$ cat src/rtl/dense_to_coo_encoder.sv
// Dense 4x4 matrix to COO tuple stream compressor.
// Emits up to MAX_NNZ nonzero (data,row,col) tuples per matrix over valid/ready.
module dense_to_coo_encoder #(
  parameter int unsigned DATA_W  = 32,
  parameter int unsigned MAX_NNZ = 4
) (
  input  logic                 clk,
  input  logic                 rst,
  input  logic                 in_valid,
  output logic                 in_ready,
  input  logic [16*DATA_W-1:0] in_data,
  output logic                 out_valid,
  input  logic                 out_ready,
  output logic [DATA_W-1:0]    out_data,
  output logic [1:0]           out_row,
  output logic [1:0]           out_col,
  output logic                 out_last,
  output logic                 done,
  output logic [2:0]           nnz_count,
  output logic                 overflow
);

  localparam int unsigned N_ELEM = 16;
  localparam int unsigned IDX_W  = 4;
  localparam int unsigned CNT_W  = 3;
  localparam logic [CNT_W-1:0] LAST_CNT = CNT_W'(MAX_NNZ - 1);
  localparam logic [IDX_W-1:0] LAST_IDX = IDX_W'(N_ELEM - 1);

  typedef enum logic [1:0] {S_IDLE, S_SCAN, S_DONE} state_t;

  state_t                r_state, w_state_nxt;
  logic [IDX_W-1:0]      r_idx, w_idx_nxt;
  logic [CNT_W-1:0]      r_cnt, w_cnt_nxt;
  logic [N_ELEM-1:0]     r_mask, w_mask_nxt, w_in_mask;
  logic [DATA_W-1:0]     r_mat [N_ELEM];
  logic [DATA_W-1:0]     w_mat_nxt [N_ELEM];
  logic [DATA_W-1:0]     w_in_mat [N_ELEM];
  logic [CNT_W-1:0]      w_nnz_nxt;
  logic                  w_ovf_nxt;
  logic                  w_cur_nz, w_cur_last;
  logic                  w_valid_nxt, w_last_nxt;
  logic [DATA_W-1:0]     w_data_nxt;
  logic [1:0]            w_row_nxt, w_col_nxt;

  // True when any mask bit strictly above position i is set.
  function automatic logic any_above(input logic [N_ELEM-1:0] m, input logic [IDX_W-1:0] i);
    return |(m & ~((16'd2 << i) - 16'd1));
  endfunction

  always_comb begin
    w_state_nxt = r_state;
    w_idx_nxt   = r_idx;
    w_cnt_nxt   = r_cnt;
    w_mask_nxt  = r_mask;
    w_mat_nxt   = r_mat;
    w_nnz_nxt   = nnz_count;
    w_ovf_nxt   = overflow;

    for (int i = 0; i < int'(N_ELEM); i++) begin
      w_in_mat[i]  = in_data[i*DATA_W +: DATA_W];
      w_in_mask[i] = |w_in_mat[i];
    end

    w_cur_nz   = r_mask[r_idx];
    w_cur_last = w_cur_nz && (!any_above(r_mask, r_idx) || (r_cnt == LAST_CNT));

    case (r_state)
      S_IDLE: begin
        if (in_valid) begin
          w_mat_nxt   = w_in_mat;
          w_mask_nxt  = w_in_mask;
          w_idx_nxt   = '0;
          w_cnt_nxt   = '0;
          w_state_nxt = S_SCAN;
        end
      end
      S_SCAN: begin
        if (!w_cur_nz) begin
          if (r_idx == LAST_IDX) begin
            w_state_nxt = S_DONE;
            w_nnz_nxt   = r_cnt;
            w_ovf_nxt   = 1'b0;
          end else begin
            w_idx_nxt = r_idx + IDX_W'(1);
          end
        end else if (out_ready) begin
          w_cnt_nxt = r_cnt + CNT_W'(1);
          if (w_cur_last) begin
            w_state_nxt = S_DONE;
            w_nnz_nxt   = r_cnt + CNT_W'(1);
            w_ovf_nxt   = any_above(r_mask, r_idx);
          end else begin
            w_idx_nxt = r_idx + IDX_W'(1);
          end
        end
      end
      S_DONE:  w_state_nxt = S_IDLE;
      default: w_state_nxt = S_IDLE;
    endcase

    // Output registers are loaded from next-state values so ports are flop-driven.
    w_valid_nxt = (w_state_nxt == S_SCAN) && w_mask_nxt[w_idx_nxt];
    w_last_nxt  = w_valid_nxt &&
                  (!any_above(w_mask_nxt, w_idx_nxt) || (w_cnt_nxt == LAST_CNT));
    w_data_nxt  = (w_state_nxt == S_SCAN) ? w_mat_nxt[w_idx_nxt] : '0;
    w_row_nxt   = (w_state_nxt == S_SCAN) ? w_idx_nxt[3:2] : 2'd0;
    w_col_nxt   = (w_state_nxt == S_SCAN) ? w_idx_nxt[1:0] : 2'd0;
  end

  always_ff @(posedge clk) begin
    if (rst) begin
      r_state   <= S_IDLE;
      r_idx     <= '0;
      r_cnt     <= '0;
      r_mask    <= '0;
      r_mat     <= '{default: '0};
      in_ready  <= 1'b1;
      out_valid <= 1'b0;
      out_last  <= 1'b0;
      out_data  <= '0;
      out_row   <= '0;
      out_col   <= '0;
      done      <= 1'b0;
      nnz_count <= '0;
      overflow  <= 1'b0;
    end else begin
      r_state   <= w_state_nxt;
      r_idx     <= w_idx_nxt;
      r_cnt     <= w_cnt_nxt;
      r_mask    <= w_mask_nxt;
      r_mat     <= w_mat_nxt;
      in_ready  <= (w_state_nxt == S_IDLE);
      out_valid <= w_valid_nxt;
      out_last  <= w_last_nxt;
      out_data  <= w_data_nxt;
      out_row   <= w_row_nxt;
      out_col   <= w_col_nxt;
      done      <= (w_state_nxt == S_DONE);
      nnz_count <= w_nnz_nxt;
      overflow  <= w_ovf_nxt;
    end
  end

endmodule

$ cat config.mk
export PLATFORM = asap7
export DESIGN_NAME = dense_to_coo_encoder
export DESIGN_NICKNAME = d
export VERILOG_FILES = /design/src/rtl/dense_to_coo_encoder.sv
export SDC_FILE = /design/constraint.sdc
export NUM_CORES = 1
export LEC_CHECK = 0
export ABC_CLOCK_PERIOD_IN_PS = 490
export BUFFER_PORTS_ARGS = -buffer_cell BUFx2_ASAP7_75t_R
export CORE_MARGIN = 1.2
export CORE_UTILIZATION = 59
export CORNER = BC
export CTS_BUF_LIST = BUFx8_ASAP7_75t_R
export DETAILED_ROUTE_END_ITERATION = 10
export GPL_TIMING_DRIVEN = 0
export MAX_ROUTING_LAYER = M5
export PLACE_DENSITY = 0.92
export REMOVE_ABC_BUFFERS = 1
export SLEW_MARGIN = 40
export SYNTH_ARGS = -nofsm -noshare
export SYNTH_HDL_FRONTEND = slang
export SYNTH_SLANG_ARGS = --single-unit
$ cat constraint.sdc
# times in ps, capacitances in fF
create_clock -name clk -period 490 [get_ports clk]
set_clock_uncertainty 20 [all_clocks]
set_input_delay 24.5 -clock clk [delete_from_list [all_inputs] [get_ports clk]]
set_output_delay 24.5 -clock clk [all_outputs]
set_load 1 [all_outputs]
==> results.cfg, run 1 <==
[timing]
setup_viol = 13
drv_slew = 0
worst_slew_pin_slew_ps = 169.9
hold_viol_final = 238
post-route-period-util = 1.015
timing.hold.ws_ps = -23.76
clock.fmax_ghz = 2.011
setup_ws_ps = -7.223
relSlewSlack = 0.4689
period_needed_ps = 497.2
setup_tns_ps = -33.56

[route]
drtPass1Iterations = 7
route.detailed.drc = 0
postRouteWirelength_um = 19630
routedWlPerCell_um = 3.512
vias = 49890
drtIter0Drc = 1921
viasPerCell = 8.924
antenna_left = 0

[layout]
nNetsFinal = 5812
syn2layout_area_growth_pct = 45.74
n_antenna_cell = 0
nFillCells = 2026
final_util = 0.8720
drive_gt1_frac = 0.6383

[pwr]
ir_drop_uv = 4769
leakagePower_nw = 395.6
p_sw_mw = 1.786
pwr-share-seq = 0.377
power_frac_comb = 0.353
p_per_area_nw_per_um2 = 9263
p_int_mw = 3.916
clkPwrFrac = 0.270
swShare = 0.3132

[worst_setup_path]
crit_path_max_incr_delay_ps = 55
worstPathArrival_ps = 544
cp_cell_sequence = BUFx6f -> OR4x1 -> AO32x1 -> OR4x1 -> NAND3x1 -> AND5x1 -> AOI21x1 -> AO22x2 -> AND2x6 -> OA211x2 -> OR4x1 -> AO222x2 -> OA21x2
critPathLaunch = r_idx[1]$_SDFF_PP0_
cp_slowest_cell = OA211x2
startpoint_type = flop
crit_type = flop to flop
reg2reg_from = r_idx[1]$_SDFF_PP0_
rr_worst_depth = 13
cp-end-kind = flop
timing.rr.end = out_data[21]$_SDFF_PP0_
required_ps = 537
crit_path_frequent_cell = OR4x1
reg2reg_slack_ps = -7
cp_max_fo = 65

[yosys]
ys_async_sr_fraction = 0
synth.area.top_cells = DFFHQNx1 (40%), OA211x2 (20%), NAND2x1 (7.8%), NOR2x1 (6.4%), BUFx2 (5.0%)
seq_area_frac_synth = 0.4004
synthDistinctLibCells = 40
synth_top_area_cell = DFFHQNx1
synth_top_area_frac = 0.4004
ys_warn_count = 1
syn_avg_cell_area_um2 = 0.1342
yosys_most_used_dff = DFFHQNx1
syn_area_um2 = 422.4
synth_seq_cells = 580
synth_cells = 3147

[worst_hold_path]
hp-class = input pin to flop
worstHoldPathCells = 5
worstHoldEndpoint = r_mat[273]$_SDFF_PP0_
holdCritStartpoint = in_data[241]

[place]
dp_hpwl_um = 8912
place.gp.congestion = 0.6883
preCtsSetupSlack_ps = -90.92
port_buffers = 559

[clock_network]
clk_pin_slew_ps = 13
clk_latency_ps = 73
cts_tree = built
clkSinkCount = 580
cts.htree.levels = 3
cts_made_buffers = 69
cts_buffer_depth = 3
cts_root_buf = BUFx8

[die]
rows = 98
start_util = 0.5984
die_h_um = 29.16
core_um2 = 705.8
dieArea_um2 = 850.0
ios = 560
die_width_um = 29.16

[grt]
grt_pass1_wl_um = 21250
grt_start_max_net_pins = 66
grt_overflow = 0
grt_usage = 0.2559
grt_pass1_vias = 36960

[status]
status = complete, but fails checks
violations = hold timing, setup timing

[flow_run]
drv_cap = 0
==> critical path, delay by kind of cell (launching register included) <==
| kind | cells | cell delay, ps |
|---|---|---|
| compound gates | 6 | 188 |
| simple gates | 6 | 188 |
| flops | 1 | 46 |
| buf+inv | 1 | 18 |
==> power by group through the flow <==
stage                     Clock, mW  Combinational [mW]  Sequential, mW
after global routing           1.56                2.02            2.15
after detailed placement          0                1.41            2.18
after global placement            0                2.32            2.06
after CTS                      1.46                1.61            2.13
after floorplan                   0                2.23            2.10
final                          1.54                2.01            2.15
==> sequential cells by signal, indices dropped and copies added, names as in the netlist <==
register / count
out_row: 2
overflow: 1
out_last: 1
r_mask: 16
out_data: 32
r_idx: 4
out_valid: 1
r_state: 1
r_mat: 512
done: 1
out_col: 2
r_cnt: 3
nnz_count: 3
in_ready: 1
==> Yosys cell counts, types with 29 or more instances <==
cell type  count
AO221x1       32
NAND2x1      375
OA211x2      739
AO21x1       199
BUFx2        287
INVx1         72
NOR2x1       309
OR5x1         97
OA21x2        48
AND2x2       105
OR4x1        132
DFFHQNx1     580
OAI22x1       29
==> how the worst max path moves through the flow <==
| stage | end | slack [ps] | depth (start not counted) |
|---|---|---|---|
| CTS | out_data[0]$_SDFF_PP0_ | 0.7 | 13 |
| detailed placement | out_data[0]$_SDFF_PP0_ | -91 | 12 |
| floorplan | out_last$_SDFF_PP0_ | -2576 | 11 |
| finish | out_data[21]$_SDFF_PP0_ | -7 | 13 |
| global placement | out_last$_SDFF_PP0_ | -3263 | 10 |
| global route | out_data[21]$_SDFF_PP0_ | -5 | 13 |
==> final cells by class <==
class / instances / area, µm² / share of cell area
flip-flops and latches: 580 / 169.2 / 0.2749
multi-input cells: 2198 / 228.8 / 0.3717
inverters: 72 / 3.208 / 0.005211
clock buffers: 86 / 15.05 / 0.02445
clock inverters: 33 / 1.589 / 0.002582
repair buffers: 2375 / 190.5 / 0.3096
well taps: 246 / 7.173 / 0.01165
==> cells by family after synthesis <==
logic type / Yosys count / share of synthesized area
AOI/OAI and AO/OA: 1111 / 0.3010
and+or+nand+nor: 1079 / 0.2362
DFF: 580 / 0.4004
buffers and inverters: 373 / 0.06093
xor gates and xnor gates: 4 / 0.001519
==> per-layer routing <==
| layer | routed length (µm) | track usage | vias up |
|---|---|---|---|
| M1 | - | - | 16090 |
| M2 | 4679 | 0.3911 | 24550 |
| M3 | 9671 | 0.3984 | 7407 |
| M4 | 3311 | 0.07543 | 1840 |
| M5 | 1971 | 0.09973 | 0 |
| M6 | 0 | - | 0 |
| M7 | 0 | - | - |
==> placed cells by master, fill, tap and decap left out, drive strengths merged, types with 2 or more instances in the layout <==
master	count
BUF	2461
OA211	739
DFFHQN	580
NAND2	375
NOR2	309
AO21	199
OR4	132
AND2	108
INV	105
OR5	97
OA21	48
AO221	32
OAI22	29
OR3	28
AO222	23
AND3	17
AO22	12
AO32	8
AOI21	7
AND4	6
OR2	5
OAI21	4
AOI211	4
XNOR2	4
NAND3	3
NOR3	2
==> per-stage QoR <==
step           cells  total power, mW  hold WS, ps  cell area (µm²)
2_1_floorplan   2846            4.330      -0.7656            399.8
3_3_place_gp    3651            4.385        25.65            447.7
3_5_place_dp    3737            3.596        25.72            471.3
4_1_cts         4635            5.206       -45.08            545.1
5_1_grt         5590            5.733       -26.19            615.5
6_report        5590            5.702       -23.76            615.5
==> timing repair <==
item / in CTS / in global routing
pin swaps: 2 / 10
setup buffers: 4 / 18
cloned: 1 / 3
endpoints found under the setup margin: 34 / 32
hold buffers: 774 / 932
resized for setup: 7 / 4
hold endpoints to repair: 551 / 544
Note: power is estimated with default switching activity, not from simulation.
==> run 2: changes to the inputs <==
Settings changed: ABC_CLOCK_PERIOD_IN_PS 490 to 630, CORE_UTILIZATION 59 to 60, PLACE_DENSITY 0.92 to 0.93.
Clock period 490 ps to 630 ps, I/O delays scaled along.
==> results.cfg, run 2 (synthesis gave the netlist of run 1 again) <==
[layout]
final_cell_area_um2 = 610.5
nNetsFinal = 5761
syn2layout_area_growth_pct = 44.56
reg_top3 = r_mat: 512 flops, out_data: 32 flops, r_mask: 16 flops
top_register = r_mat
n_antenna_cell = 0
drive_gt1_frac = 0.6343
mostFrequentLayoutCell = BUFx2
final_cell_mix = BUFx2 (2239), OA211x2 (739), DFFHQNx1 (580), NAND2x1 (374), NOR2x1 (308)
largest_register_ffs = 512
final_cells = 5532

[flow_run]
drv_cap = 0

[route]
routedWlPerCell_um = 3.603
route.detailed.drc = 0
m3_length_um = 9768
drtPass1Iterations = 5
vias = 50380
antenna_left = 0
wl_m2_um = 4689
drtIter0Drc = 1695
viasPerCell = 9.107
wl_m4_um = 3493
postRouteWirelength_um = 19930

[clock_network]
cts_buffer_depth = 3
post-cts-setup-buffer-count = 0
cts_tree = built
clk_pin_slew_ps = 12
cts.htree.levels = 3
cts_hold_buf = 771
clkSinkCount = 580
cts_resized = 0
clk_latency_ps = 73
cts_made_buffers = 69
cts_root_buf = BUFx8

[pwr]
p_sw_mw = 1.394
power.total_mw = 4.371
pwr-share-seq = 0.383
power_frac_comb = 0.352
swShare = 0.3189
p_int_mw = 2.977
clkPwrFrac = 0.265
p_per_area_nw_per_um2 = 7160
ir_drop_uv = 3898
leakagePower_nw = 389.9

[status]
status = finished clean

[worst_hold_path]
worstHoldEndpoint = r_mat[117]$_SDFF_PP0_
worstHoldPathCells = 5
holdCritStartpoint = in_data[405]
hp-class = input pin to flop

[timing]
rsz0062_at_grt = false
setup_tns_ps = 0
period_needed_ps = 601.8
clock.fmax_ghz = 1.662
relSlewSlack = 0.3748
setup_viol = 0
drv_slew = 0
hold_viol_final = 0
post-route-period-util = 0.9553
worst_slew_pin_slew_ps = 200.1
setup_ws_ps = 28.16

[grt]
grt_pass1_vias = 36590
grt_pass1_wl_um = 21420
grt_start_max_net_pins = 131
grt_overflow = 0
grt_usage = 0.2654

[die]
dieArea_um2 = 837.0
core_um2 = 693.0
start_util = 0.6095
rows = 97
ios = 560
die_h_um = 28.93
die_width_um = 28.93

[worst_setup_path]
cp-end-kind = flop
rr_worst_depth = 14
worstPathArrival_ps = 648
timing.rr.end = out_data[24]$_SDFF_PP0_
startpoint_type = flop
cp_max_fo = 59
required_ps = 676
reg2reg_slack_ps = 28
reg2reg_from = r_idx[1]$_SDFF_PP0_
crit_type = flop to flop

[place]
placed_cell_area_um2 = 471.0
place.gp.congestion = 0.6720
port_buffers = 559
placed_cells = 3732
preCtsSetupSlack_ps = 53.25
dp_hpwl_um = 8835
-- run 2: critical path: stages, from the launching register on --
cell and delay, ps:
DFFHQNx1 88, INVx1 58, OR4x1 35, OA211x2 30, AO21x1 28, AND2x2 33
AO32x1 31, OR2x2 28, AND2x4 28, BUFx16f 23, BUFx16f 25, OA211x2 47
OR5x1 37, OA211x2 31, OA21x2 18
-- run 2: how the worst max path moves through the flow --
stage / slack [ps] / endpoint / start
finish: 28 / out_data[24]$_SDFF_PP0_ / r_idx[1]$_SDFF_PP0_
global route: 34 / out_data[24]$_SDFF_PP0_ / r_idx[1]$_SDFF_PP0_
CTS: 54 / out_data[0]$_SDFF_PP0_ / r_idx[1]$_SDFF_PP0_
detailed placement: 53 / out_data[0]$_SDFF_PP0_ / r_idx[1]$_SDFF_PP0_
global placement: -3024 / out_last$_SDFF_PP0_ / r_state[0]$_SDFF_PP0_
floorplan: -2436 / out_last$_SDFF_PP0_ / r_state[0]$_SDFF_PP0_
-- run 2: routing by layer --
| metal | GRT usage | vias up | part of all wire |
|---|---|---|---|
| M1 | - | 15970 | - |
| M2 | 0.4142 | 24650 | 0.24 |
| M3 | 0.4167 | 7843 | 0.49 |
| M4 | 0.07227 | 1918 | 0.18 |
| M5 | 0.09597 | 0 | 0.099 |
| M6 | - | 0 | 0 |
| M7 | - | - | 0 |
-- run 2: power by group through the flow --
stage	combinational, mW	clock, mW	sequential [mW]
2_1_floorplan	2.14	0	1.68
6_report	1.54	1.16	1.67
3_3_place_gp	2.18	0	1.64
5_1_grt	1.54	1.17	1.67
3_5_place_dp	1.10	0	1.70
4_1_cts	1.25	1.10	1.66
-- run 2: cell type report --
cell class,count,area (µm²)
clock inverters,36,1.983
multi-input cells,2194,227.9
well taps,243,7.086
fillers,1810,82.45
clock buffers,79,13.82
flip-flops and latches,580,169.1
inverters,72,3.178
repair buffers,2328,187.4
-- run 2: stage by stage --
step	hold slack, ps	util
final	1.773	0.8810
after global routing	-1.156	0.8810
after CTS	-38.40	0.7836
after detailed placement	25.66	0.6797
after global placement	25.69	0.6459
after floorplan	6.234	-
